**config.mk**
```make
export PLATFORM = ihp-sg13g2
export DESIGN_NAME = axi_copy_master
export DESIGN_NICKNAME = d
export VERILOG_FILES = /design/src/rtl/axi_tb_pkg.sv /design/src/rtl/tb_beat_buf.sv /design/src/rtl/axi_copy_master.sv
export SDC_FILE = /design/constraint.sdc
export NUM_CORES = 2
export LEC_CHECK = 0
export ABC_AREA = 1
export BUFFER_PORTS_ARGS = -buffer_cell sg13g2_buf_1
export CORE_MARGIN = 20
export CORE_UTILIZATION = 45
export CTS_CLUSTER_DIAMETER = 200
export DETAILED_ROUTE_END_ITERATION = 10
export GPL_ROUTABILITY_DRIVEN = 0
export PLACE_DENSITY = 0.69
export SLEW_MARGIN = 10
export SYNTH_ARGS = -nofsm -noshare
export SYNTH_HDL_FRONTEND = slang
export SYNTH_SLANG_ARGS = --single-unit
```
**constraint.sdc**
```tcl
create_clock -name clk_i -period 3.6 [get_ports clk_i]
set_input_delay 0.18 -clock clk_i [delete_from_list [all_inputs] [get_ports clk_i]]
set_output_delay 0.18 -clock clk_i [all_outputs]
set_load 0.01 [all_outputs]
```
**src/rtl/axi_tb_pkg.sv**
```systemverilog
`default_nettype none
// ============================================================================
// Module   : axi_tb_pkg
// Purpose  : Shared AXI constants and the copy-master FSM state encoding used
//            by the testbench-side AXI initiators.
// Contents : AXI_BURST_INCR, AXI_RESP_OKAY, AXI_RESP_SLVERR, copy_state_e,
//            axi_size_of() helper.
// Revision : 1.0 - initial release
// ============================================================================
package axi_tb_pkg;

    localparam logic [1:0] AXI_BURST_INCR  = 2'b01;
    localparam logic [1:0] AXI_RESP_OKAY   = 2'b00;
    localparam logic [1:0] AXI_RESP_SLVERR = 2'b10;

    // A burst may not cross a 4 KiB page.
    localparam int unsigned AXI_PAGE_BYTES = 4096;

    typedef enum logic [2:0] {
        ST_IDLE = 3'd0,
        ST_CHK  = 3'd1,
        ST_AR   = 3'd2,
        ST_R    = 3'd3,
        ST_AW   = 3'd4,
        ST_W    = 3'd5,
        ST_B    = 3'd6,
        ST_DONE = 3'd7
    } copy_state_e;

    // AxSIZE encoding for a full-width beat of data_wth bits.
    function automatic logic [2:0] axi_size_of(input int unsigned data_wth);
        return 3'($clog2(data_wth / 8));
    endfunction

endpackage
`default_nettype wire

```
**src/rtl/tb_beat_buf.sv**
```systemverilog
`default_nettype none
// ============================================================================
// Module   : tb_beat_buf
// Purpose  : Beat buffer for the copy master. Simple dual-port register array
//            with synchronous write and combinational read.
// Ports    : clk_i           - clock
//            we_i            - write enable (one beat per cycle)
//            waddr_i/wdata_i - write address / data
//            raddr_i         - read address
//            rdata_o         - read data (combinational from raddr_i)
// Revision : 1.0 - initial release
// ============================================================================
module tb_beat_buf #(
    parameter int unsigned DEPTH  = 16,
    parameter int unsigned WIDTH  = 256,
    parameter int unsigned ADDR_W = 4
) (
    input  logic              clk_i,
    input  logic              we_i,
    input  logic [ADDR_W-1:0] waddr_i,
    input  logic [WIDTH-1:0]  wdata_i,
    input  logic [ADDR_W-1:0] raddr_i,
    output logic [WIDTH-1:0]  rdata_o
);

    // Storage carries no reset: contents are always written by the read phase
    // before the write phase consumes them.
    logic [WIDTH-1:0] mem_q [DEPTH];

    always_ff @(posedge clk_i) begin
        if (we_i) begin
            mem_q[waddr_i] <= wdata_i;
        end
    end

    assign rdata_o = mem_q[raddr_i];

endmodule
`default_nettype wire

```
**src/rtl/axi_copy_master.sv**
```systemverilog
`default_nettype none
// ============================================================================
// Module   : axi_copy_master
// Purpose  : AXI4 initiator that copies one INCR burst from a source address
//            to a destination address: reads the burst into a local beat
//            buffer, then writes the buffer back out as a single burst.
// Ports    : clk_i, rst_i (async, active-low)
//            cmd_valid/cmd_ready, cmd_src, cmd_dst, cmd_len - copy command
//            done (1-cycle pulse), err (valid with done)     - completion
//            AW/W/B/AR/R                                     - AXI4 master
// Revision : 1.0 - initial release
// ============================================================================
module axi_copy_master
    import axi_tb_pkg::*;
#(
    parameter int unsigned ADDR_WTH  = 32,
    parameter int unsigned DATA_WTH  = 256,
    parameter int unsigned ID_WIDTH  = 4,
    parameter int unsigned BUF_DEPTH = 16,
    parameter int unsigned AXI_ID    = 0
) (
    input  logic                  clk_i,
    input  logic                  rst_i,
    // copy command
    input  logic                  cmd_valid,
    output logic                  cmd_ready,
    input  logic [ADDR_WTH-1:0]   cmd_src,
    input  logic [ADDR_WTH-1:0]   cmd_dst,
    input  logic [7:0]            cmd_len,
    output logic                  done,
    output logic                  err,
    // AW
    output logic [ADDR_WTH-1:0]   awaddr,
    output logic [1:0]            awburst,
    output logic [3:0]            awcache,
    output logic [7:0]            awlen,
    output logic [ID_WIDTH-1:0]   awid,
    output logic                  awlock,
    output logic [2:0]            awprot,
    output logic [3:0]            awqos,
    output logic [3:0]            awregion,
    output logic [2:0]            awsize,
    output logic                  awvalid,
    input  logic                  awready,
    // W
    output logic [DATA_WTH-1:0]   wdata,
    output logic                  wlast,
    output logic [DATA_WTH/8-1:0] wstrb,
    output logic                  wvalid,
    input  logic                  wready,
    // B
    input  logic [1:0]            bresp,
    input  logic [ID_WIDTH-1:0]   bid,
    input  logic                  bvalid,
    output logic                  bready,
    // AR
    output logic [ADDR_WTH-1:0]   araddr,
    output logic [1:0]            arburst,
    output logic [3:0]            arcache,
    output logic [7:0]            arlen,
    output logic [ID_WIDTH-1:0]   arid,
    output logic                  arlock,
    output logic [2:0]            arprot,
    output logic [3:0]            arqos,
    output logic [3:0]            arregion,
    output logic [2:0]            arsize,
    output logic                  arvalid,
    input  logic                  arready,
    // R
    input  logic [DATA_WTH-1:0]   rdata,
    input  logic                  rlast,
    input  logic [1:0]            rresp,
    input  logic [ID_WIDTH-1:0]   rid,
    input  logic                  rvalid,
    output logic                  rready
);

    localparam int unsigned   c_beat_bytes = DATA_WTH / 8;
    localparam int unsigned   c_buf_aw     = (BUF_DEPTH > 1) ? $clog2(BUF_DEPTH) : 1;
    localparam logic [2:0]    c_axsize     = axi_size_of(DATA_WTH);
    localparam logic [ADDR_WTH-1:0] c_addr_mask = ~(ADDR_WTH'(c_beat_bytes - 1));
    localparam logic [31:0]   c_max_len    = 32'(BUF_DEPTH - 1);
    localparam logic [31:0]   c_page_bytes = 32'(AXI_PAGE_BYTES);

    // ------------------------------------------------------------------
    // State and datapath registers
    // ------------------------------------------------------------------
    copy_state_e           state_q, state_d;
    logic [ADDR_WTH-1:0]   src_q, src_d;
    logic [ADDR_WTH-1:0]   dst_q, dst_d;
    logic [7:0]            len_q, len_d;
    logic [7:0]            rcnt_q, rcnt_d;
    logic [7:0]            wcnt_q, wcnt_d;
    logic                  err_q, err_d;

    logic [31:0]           w_burst_bytes;
    logic [31:0]           w_src_end;
    logic [31:0]           w_dst_end;
    logic                  w_reject;
    logic                  w_r_hs;
    logic                  w_w_hs;
    logic                  w_r_last_beat;
    logic                  w_w_last_beat;
    logic [DATA_WTH-1:0]   w_buf_rdata;
    logic                  w_unused_ids;

    // IDs are not checked: only one transaction is ever outstanding.
    assign w_unused_ids = ^{bid, rid};

    // Page-crossing check works on the page offset; ending exactly on the
    // page boundary (end == 4096) is legal.
    assign w_burst_bytes = (32'(len_q) + 32'd1) * 32'(c_beat_bytes);
    assign w_src_end     = 32'(src_q[11:0]) + w_burst_bytes;
    assign w_dst_end     = 32'(dst_q[11:0]) + w_burst_bytes;
    assign w_reject      = (32'(len_q) > c_max_len)
                         | (w_src_end > c_page_bytes)
                         | (w_dst_end > c_page_bytes);

    assign w_r_hs        = (state_q == ST_R) & rvalid;
    assign w_w_hs        = (state_q == ST_W) & wready;
    assign w_r_last_beat = (rcnt_q == len_q);
    assign w_w_last_beat = (wcnt_q == len_q);

    // ------------------------------------------------------------------
    // FSM: state register
    // ------------------------------------------------------------------
    always_ff @(posedge clk_i or negedge rst_i) begin
        if (!rst_i) begin
            state_q <= ST_IDLE;
        end else begin
            state_q <= state_d;
        end
    end

    // ------------------------------------------------------------------
    // FSM: next-state logic
    // ------------------------------------------------------------------
    always_comb begin
        state_d = state_q;
        case (state_q)
            ST_IDLE: if (cmd_valid)              state_d = ST_CHK;
            ST_CHK:  state_d = w_reject ? ST_DONE : ST_AR;
            ST_AR:   if (arready)                state_d = ST_R;
            ST_R:    if (rvalid && w_r_last_beat) state_d = ST_AW;
            ST_AW:   if (awready)                state_d = ST_W;
            ST_W:    if (wready && w_w_last_beat) state_d = ST_B;
            ST_B:    if (bvalid)                 state_d = ST_DONE;
            ST_DONE: state_d = ST_IDLE;
            default: state_d = ST_IDLE;
        endcase
    end

    // ------------------------------------------------------------------
    // FSM: outputs (all handshake outputs are pure functions of state, so
    // an asynchronous reset drops them in the same instant)
    // ------------------------------------------------------------------
    always_comb begin
        cmd_ready = 1'b0;
        arvalid   = 1'b0;
        rready    = 1'b0;
        awvalid   = 1'b0;
        wvalid    = 1'b0;
        bready    = 1'b0;
        done      = 1'b0;
        err       = 1'b0;
        case (state_q)
            ST_IDLE: cmd_ready = 1'b1;
            ST_AR:   arvalid   = 1'b1;
            ST_R:    rready    = 1'b1;
            ST_AW:   awvalid   = 1'b1;
            ST_W:    wvalid    = 1'b1;
            ST_B:    bready    = 1'b1;
            ST_DONE: begin
                done = 1'b1;
                err  = err_q;
            end
            default: cmd_ready = 1'b0;
        endcase
    end

    // ------------------------------------------------------------------
    // Datapath registers: command fields, beat counters, sticky error
    // ------------------------------------------------------------------
    always_ff @(posedge clk_i or negedge rst_i) begin
        if (!rst_i) begin
            src_q  <= '0;
            dst_q  <= '0;
            len_q  <= '0;
            rcnt_q <= '0;
            wcnt_q <= '0;
            err_q  <= 1'b0;
        end else begin
            src_q  <= src_d;
            dst_q  <= dst_d;
            len_q  <= len_d;
            rcnt_q <= rcnt_d;
            wcnt_q <= wcnt_d;
            err_q  <= err_d;
        end
    end

    always_comb begin
        src_d  = src_q;
        dst_d  = dst_q;
        len_d  = len_q;
        rcnt_d = rcnt_q;
        wcnt_d = wcnt_q;
        err_d  = err_q;
        case (state_q)
            ST_IDLE: begin
                if (cmd_valid) begin
                    // Addresses are aligned to the beat size on capture.
                    src_d  = cmd_src & c_addr_mask;
                    dst_d  = cmd_dst & c_addr_mask;
                    len_d  = cmd_len;
                    rcnt_d = '0;
                    wcnt_d = '0;
                    err_d  = 1'b0;
                end
            end
            ST_CHK: err_d = w_reject;
            ST_R: begin
                if (rvalid) begin
                    rcnt_d = rcnt_q + 8'd1;
                    // A slave error or an rlast that disagrees with the
                    // requested length both poison the copy status.
                    err_d  = err_q | (rresp != AXI_RESP_OKAY)
                                   | (rlast != w_r_last_beat);
                end
            end
            ST_W: begin
                if (wready) begin
                    wcnt_d = wcnt_q + 8'd1;
                end
            end
            ST_B: begin
                if (bvalid) begin
                    err_d = err_q | (bresp != AXI_RESP_OKAY);
                end
            end
            default: err_d = err_q;
        endcase
    end

    // ------------------------------------------------------------------
    // Beat buffer
    // ------------------------------------------------------------------
    tb_beat_buf #(
        .DEPTH  (BUF_DEPTH),
        .WIDTH  (DATA_WTH),
        .ADDR_W (c_buf_aw)
    ) u_buf (
        .clk_i   (clk_i),
        .we_i    (w_r_hs),
        .waddr_i (c_buf_aw'(rcnt_q)),
        .wdata_i (rdata),
        .raddr_i (c_buf_aw'(wcnt_q)),
        .rdata_o (w_buf_rdata)
    );

    // ------------------------------------------------------------------
    // AXI address/data channels
    // ------------------------------------------------------------------
    assign araddr   = src_q;
    assign arlen    = len_q;
    assign arsize   = c_axsize;
    assign arburst  = AXI_BURST_INCR;
    assign arid     = ID_WIDTH'(AXI_ID);
    assign arcache  = 4'd0;
    assign arlock   = 1'b0;
    assign arprot   = 3'd0;
    assign arqos    = 4'd0;
    assign arregion = 4'd0;

    assign awaddr   = dst_q;
    assign awlen    = len_q;
    assign awsize   = c_axsize;
    assign awburst  = AXI_BURST_INCR;
    assign awid     = ID_WIDTH'(AXI_ID);
    assign awcache  = 4'd0;
    assign awlock   = 1'b0;
    assign awprot   = 3'd0;
    assign awqos    = 4'd0;
    assign awregion = 4'd0;

    assign wdata    = w_buf_rdata;
    assign wstrb    = '1;
    assign wlast    = w_w_last_beat;

endmodule
`default_nettype wire

```
Word level (Yosys, flattened, before mapping). Memories as Yosys holds them, arrays and structs flattened. Index checks and enable logic that the tools add are counted.

Bits in registers: 82. Bits in writable memories: 4096. Input bits: 349. Output and inout port bits: 427. Word-level logic and storage cells: 80. Memories: 1.

Memory list: u_buf.mem_q (words 16, width 256, rd ports 1, clocked after Yosys merged registers in 0, wr ports 1, RTL line tb_beat_buf.sv:28) `logic [WIDTH-1:0] mem_q [DEPTH];`.

Add/sub/neg operators: 5. Magnitude comparators: 3. Equal/unequal tests: 18. Muxes and demuxes: 27. Bitwise operators: 6. Reduce and logical (&&, ||, !) cells: 13.

Operators by type and width (number): 8-bit one-hot mux with 2 select lines (2); 12-bit by 14-bit adder with 15-bit output (2); 15-bit by 13-bit greater-than comparator with 1-bit output, second input constant (2); 8-bit two-way mux (3); 3-bit one-hot mux with 8 select lines (1); 3-bit two-way mux (7); 8-bit by 1-bit adder with 8-bit output, second input constant (2); 8-bit == test (2); 1-bit two-way mux (13); 3-bit == test, second input constant (4); 2-bit != test, second input constant (6); 8-bit by 1-bit adder with 9-bit output, second input constant (1); 8-bit by 4-bit greater-than comparator with 1-bit output, second input constant (1); 2-bit nonzero test (4); 3-bit by 2-bit == test with 1-bit output, second input constant (2); 3-bit AND reduction (2); 6-bit AND reduction (1); 1-bit OR (5); 2-bit by 1-bit != test with 1-bit output, second input constant (2); 1-bit one-hot mux with 4 select lines (1); 4-bit AND reduction (1); 4-bit nonzero test (1); 3-bit by 1-bit == test with 1-bit output, second input constant (1); 3-bit zero test (1); other kinds (4) (5).

Depth between registers and ports, before layout.
Word-level depth: 7. Mapped depth: 22. Mapped depth without buffers: 21.

Cells and area by module. A second synthesis with hierarchy kept.

Cell total of the unflattened synthesis: 24455. Area total of the unflattened synthesis: 391603.7 um2.

By module, submodules not included: tb_beat_buf (instances 1, cells an instance 23927, area each 383123.3 um2, seq. area each 200658.1 um2); axi_copy_master (instances 1, cells an instance 528, area each 8480.4 um2, seq. area each 4017.1 um2).

Least setup slack after synthesis. OpenSTA, ideal clock, no wires.

Path kind: register -> register. From: register len_q[0] (netlist: arlen[0]). To: register state_q[0]. Arrival: 1.629 ns. Data required time: 3.477 ns. Slack: 1.849 ns. Stages on the path, launching flop included: 16. Buffers on the path: 2. Clock period less this slack: 1.751 ns. Cells stage by stage: dfrbpq_1 > buf_16 > nand3_1 > buf_4 > nand2b_2 > nand2b_2 > xnor2_1 > xor2_1 > xnor2_1 > nand3_1 > a21oi_1 > nand2_2 > nand2_2 > nand3_1 > nand2_1 > a21oi_1.

Word-level cells in the longest chain between the ends: 7. Elaborated cells between the ends (all ways): 17.

RTL lines: from (decl) (RTL line axi_copy_master.sv:91) `logic [7:0] len_q, len_d;`; from (signal assigned) (RTL line axi_copy_master.sv:195) `len_q <= len_d;`; 8-bit by 1-bit adder with 9-bit output (RTL line axi_copy_master.sv:112) `assign w_burst_bytes = (32'(len_q) + 32'd1) * 32'(c_beat_bytes);`; 12-bit by 14-bit adder with 15-bit output (RTL line axi_copy_master.sv:113) `assign w_src_end = 32'(src_q[11:0]) + w_burst_bytes;`; 15-bit by 13-bit greater-than comparator with 1-bit output (RTL line axi_copy_master.sv:116) `| (w_src_end > c_page_bytes)`; 1-bit OR (RTL line axi_copy_master.sv:116); 1-bit OR (RTL line axi_copy_master.sv:117) `| (w_dst_end > c_page_bytes);`; 3-bit two-way mux (RTL line axi_copy_master.sv:142) `ST_CHK: state_d = w_reject ? ST_DONE : ST_AR;`; 3-bit one-hot mux with 8 select lines (RTL line axi_copy_master.sv:140) `case (state_q)`; to (signal assigned) (RTL line axi_copy_master.sv:131) `state_q <= state_d;`; to (decl) (RTL line axi_copy_master.sv:88) `copy_state_e state_q, state_d;`.

Several ways; a longest one is shown, not always the timed one. A chain may end at the register's enable or synchronous reset.

Worst setup path in the final report.
From: register wcnt_q[0]. To: output port wdata[224].

Word-level cells in the longest chain between the ends: 1.

RTL lines: from (decl) (RTL line axi_copy_master.sv:93) `logic [7:0] wcnt_q, wcnt_d;`; from (signal assigned) (RTL line axi_copy_master.sv:197) `wcnt_q <= wcnt_d;`; memory read 16 x 256 bit; to (decl) (RTL line axi_copy_master.sv:46) `output logic [DATA_WTH-1:0] wdata,`.

Every way passes these cells.

==> impl_table.tex <==
\begin{tabular}{lr}
\hline
Metric & Value \\
\hline
\multicolumn{2}{l}{\textbf{Clocking}} \\
CTS sink cnt & $\sim$4200 \\
Clock latency at the later pin of the worst-skew pair & slightly below 0.6 ns \\
Clock tree from TritonCTS & built \\
Clock H-tree levels & 7 \\
Post-CTS clock slew at the launch and capture registers of the worst setup and hold paths & 0.02 ns \\
Clock buffers created by TritonCTS & 720 \\
Maximum root-to-sink buffer count & 5 \\
Root cell of the clock tree & buf\_16 \\
\multicolumn{2}{l}{\textbf{GRT}} \\
Vias in the first global route & around 170k \\
Pin count of the biggest net entering global routing & 17 \\
Wire length of the first global-routing pass & 1250000 um \\
Global route overflow & 0 \\
Number of antenna violations at the first check in global routing & 19 \\
Gr usage total & roughly an eighth \\
\multicolumn{2}{l}{\textbf{Setup path}} \\
Worst Setup SP & wcnt\_q[0] \\
Worst Reg-to-Reg Cells & 12 \\
Worst Setup End Kind & primary output \\
Largest incremental delay on the critical path & approximately 0.45 ns \\
Startpoint of the worst-slack reg-to-reg timing path & state\_q[1] \\
CP Class & reg2out \\
Critical path cell sequence & nor2\_1 > inv\_1 > buf\_2 > buf\_2 > buf\_4 > buf\_2 > buf\_1 > nor2\_1 > nor4\_1 > nor3\_1 > nor2\_1 > buf\_1 \\
Largest fanout on the critical path & 7 \\
Worst R2R Setup Slack & 0.63 ns \\
Crit-path slowest cell & inv\_1 \\
Critical path launch point type & flip-flop \\
Reg-to-reg endpoint & u\_buf.mem\_q[10][223] \\
Arrival time of data at the critical path endpoint & about 2.9 ns \\
Data required time of the worst path & $\sim$3.4 ns \\
\multicolumn{2}{l}{\textbf{Worst hold path}} \\
Hold crit path type & in2reg \\
Hold Crit Depth & 4 \\
Launch instance of the worst min-delay path & rdata[160] \\
Hold EP & u\_buf.mem\_q[12][160] \\
\multicolumn{2}{l}{\textbf{STA}} \\
Pins over their slew limit & 0 \\
Setup repair after global routing missed its margin & false \\
Post-layout minimum cycle time & 3.09 ns \\
Worst-Margin Slew & around 1.0 ns \\
Period Utilization, post-route & 85.9\% \\
Pins over their fanout limit & 6 \\
Rel. slew slack & 58.3\% \\
Fin Clk Skew & around 0.023 ns \\
Fin. Hold Viols & 0 \\
Total of endpoints with negative setup slack in the final report & 0 \\
Setup Total Neg Slack & 0 ns \\
Max Clk Rate & about 320 MHz \\
\multicolumn{2}{l}{\textbf{Drt}} \\
Residual DRC count & 0 \\
Metal3 Routed Length & between 300000 and 400000 um \\
Final Routed Wirelength & approximately 850000 um \\
Total vias in the final route & roughly 170k \\
Post-detailed-route via-to-cell ratio & between 5 and 6 \\
Total iterations of the first detailed-routing run & 5 \\
Metal4 Wirelength & 37500 um \\
Number of routed nets with antenna violations & 0 \\
Detailed-route wire length per cell & 29.8 um \\
Metal2 wire length & $\sim$420000 um \\
Iteration-0 DRC count of the detailed router & between 9000 and 10000 \\
\multicolumn{2}{l}{\textbf{Synthesis}} \\
Post-synthesis simple-gate area fraction & 18.6\% \\
Share of the synthesized area in compound gates (AO/OA/AOI/OAI) & 15.6\% \\
Xor/xnor share of the synthesized area & 0.175\% \\
Yosys warnings & 1 \\
Portion of netlist area occupied by mux cells & less than 1\% \\
Number of distinct library cells after synthesis & 34 \\
Post-synth design cell area & between 300000 and 400000 sq um \\
Seq/Total Area, Yosys & around three fifths \\
Cell count after synthesis & 21300 \\
Dominant combinational cell family by area after synthesis & simple AND/OR/NAND/NOR gates \\
Post-synthesis register bit count & 4178 \\
Most used flip-flop cell after synthesis & dfrbpq\_1 \\
Mean instance size in the synthesized netlist & 16.4 sq um \\
\multicolumn{2}{l}{\textbf{Layout}} \\
Filler instances & 41100 \\
Footprint of the multi-input gates & about 120000 sq um \\
Core occupancy in the finished layout & around 56\% \\
Growth of design area from synthesis to finish & 23.6\% \\
Fraction of layout cells with a size suffix above 1 & under 10\% \\
Sequential cell area & roughly 200000 sq um \\
Number of nets at the end of the flow & roughly 29000 \\
\multicolumn{2}{l}{\textbf{Floorplanning}} \\
Standard-cell rows & about 230 \\
DIE HEIGHT & slightly above 900 um \\
Initial Util & 45.2\% \\
Well tap count & 0 \\
Die ar. & roughly 850000 sq um \\
Core box area & between 700000 and 800000 sq um \\
Ports placed on the boundary & just under 800 \\
Die outline width & $\sim$900 um \\
\multicolumn{2}{l}{\textbf{Flow run}} \\
Max Cap Violations & 0 \\
\multicolumn{2}{l}{\textbf{Power and ir drop}} \\
Power per standard cell area & about 350 nW/um\^{}2 \\
Worst supply voltage drop on vdd & around 0.018 V \\
Static leakage power & roughly 24000 nW \\
\multicolumn{2}{l}{\textbf{Place}} \\
Number of port buffers & 665 \\
Post-DP HPWL & approximately 630000 um \\
\multicolumn{2}{l}{\textbf{Outcome}} \\
Outcome & finished, violations left \\
Violated checks & max-fanout violations \\
\hline
\end{tabular}
[cell type report]
cell class	instances	share of cell area, %
sequential	4178	47.5
clock buffer	731	7.69
timing repair buffer	4304	8.83
clock inverter	3	0.00505
inverter	739	0.936
multi-input combinational	14300	28.0
tie	4188	7.05
antenna	9	0.0114
[through the flow]
step / setup WS (ns) / hold slack (ns) / cells / instance area [sq um] / power (W)
global route: 0.00774 / 0.0111 / 28500 / 431000 / 0.155
detailed placement: 0.545 / 0.279 / 27200 / 389000 / 0.105
finish: 0.509 / 0.241 / 28500 / 431000 / 0.149
global placement: 0.512 / 0.274 / 27200 / 389000 / 0.104
CTS: 0.0176 / 0.000598 / 28500 / 431000 / 0.149
floorplan: 1.85 / 0.265 / 25500 / 379000 / 0.0905
[synthesized netlist by cell type, types with 2 or more instances]
| master | n | area (sq um) |
|---|---|---|
| xnor2_1 | 17 | 247 |
| and3_1 | 20 | 254 |
| a221oi_1 | 34 | 494 |
| o21ai_1 | 5161 | 46800 |
| nand2b_1 | 190 | 1720 |
| a22oi_1 | 202 | 2190 |
| nor3_1 | 401 | 3640 |
| nor2_2 | 3 | 32.7 |
| inv_1 | 738 | 4020 |
| a21oi_1 | 517 | 4690 |
| mux2_1 | 55 | 998 |
| buf_8 | 2 | 47.2 |
| nor2_1 | 2476 | 18000 |
| nor2b_1 | 43 | 390 |
| nand2_2 | 26 | 283 |
| nor4_1 | 622 | 6770 |
| nand3_1 | 197 | 1790 |
| dfrbpq_1 | 4178 | 205000 |
| xor2_1 | 25 | 363 |
| buf_4 | 472 | 6850 |
| or4_1 | 31 | 450 |
| and2_1 | 19 | 172 |
| buf_1 | 947 | 6870 |
| buf_2 | 619 | 5620 |
| nand2b_2 | 2 | 29.0 |
| nand4_1 | 12 | 131 |
| nand2_1 | 4286 | 31100 |
| a21oi_2 | 2 | 29.0 |
[cells by family after synthesis]
kind of cell,after synthesis
mux,55
other cells,2
flops,4178
buf+inv,2780
simple gates,8329
xor+xnor,42
compound gates,5917
[per-layer routing]
| layer | vias up | global-route usage [%] | share of wire (%) |
|---|---|---|---|
| Metal1 | 84400 | - | - |
| Metal2 | 79000 | 28.8 | 49 |
| Metal3 | 4938 | 21.0 | 46 |
| Metal4 | 98 | 0.448 | 4.4 |
| Metal5 | - | 0.00512 | 0.11 |
[critical path, delay by kind of cell, from the launching register on]
family,cells,cell delay [ns]
and+or+nand+nor,5,0.52
buffers and inverters,7,1.55
DFF,1,0.25
[timing repair]
| item | 4_1_cts | 5_1_grt |
|---|---|---|
| endpoints found under the hold margin | 3434 | 10 |
| endpoints found under the setup margin | 186 | 43 |
| pin swaps | 0 | 1 |
| setup buffers | 0 | 3 |
| hold buffers | 511 | 4 |
| resized for setup | 5 | 14 |
[power by group]
group	switching [W]	internal, W
sequential	0.00196	0.0703
combinational	0.0218	0.0109
clock	0.0148	0.0295
total	0.0386	0.111
[flip-flops by register name, summed over array words and instances, names as in the netlist]
name	flops
araddr	27
wcnt_q	8
err_q	1
rcnt_q	8
arlen	8
u_buf.mem_q	4096
state_q	3
awaddr	27
[cell usage in the layout (no fill, tap or decap), types with 4 or more instances in the layout]
master and n:
nand2b_1 190, nand2_2 26, a221oi_1 34, dfrbpq_1 4176
and2_1 19, dlygate4sd3_1 515, nand2_1 4286, nand3_1 197
antennanp 9, o21ai_1 5161, tiehi 4134, xnor2_1 17
buf_8 59, buf_1 3397, tielo 54, xor2_1 25
nor2b_1 43, or4_1 31, buf_4 83, and3_1 20
nor4_1 622, nor2_1 2476, mux2_1 55, buf_2 246
a22oi_1 202, a21oi_1 516, nand4_1 12, inv_1 736
nor3_1 401, buf_16 735, inv_2 4
[how the worst max path moves through the flow]
stage                 end  slack (ns)  cells past startpoint
2_1_floorplan  state_q[0]        1.85                     15
3_3_place_gp   wdata[120]        0.51                     10
3_5_place_dp   wdata[235]        0.55                     10
4_1_cts        wdata[102]        0.02                      7
5_1_grt         wdata[72]       0.008                     12
6_report       wdata[224]        0.51                     12
No activity file was read; power rests on OpenSTA's default activity.
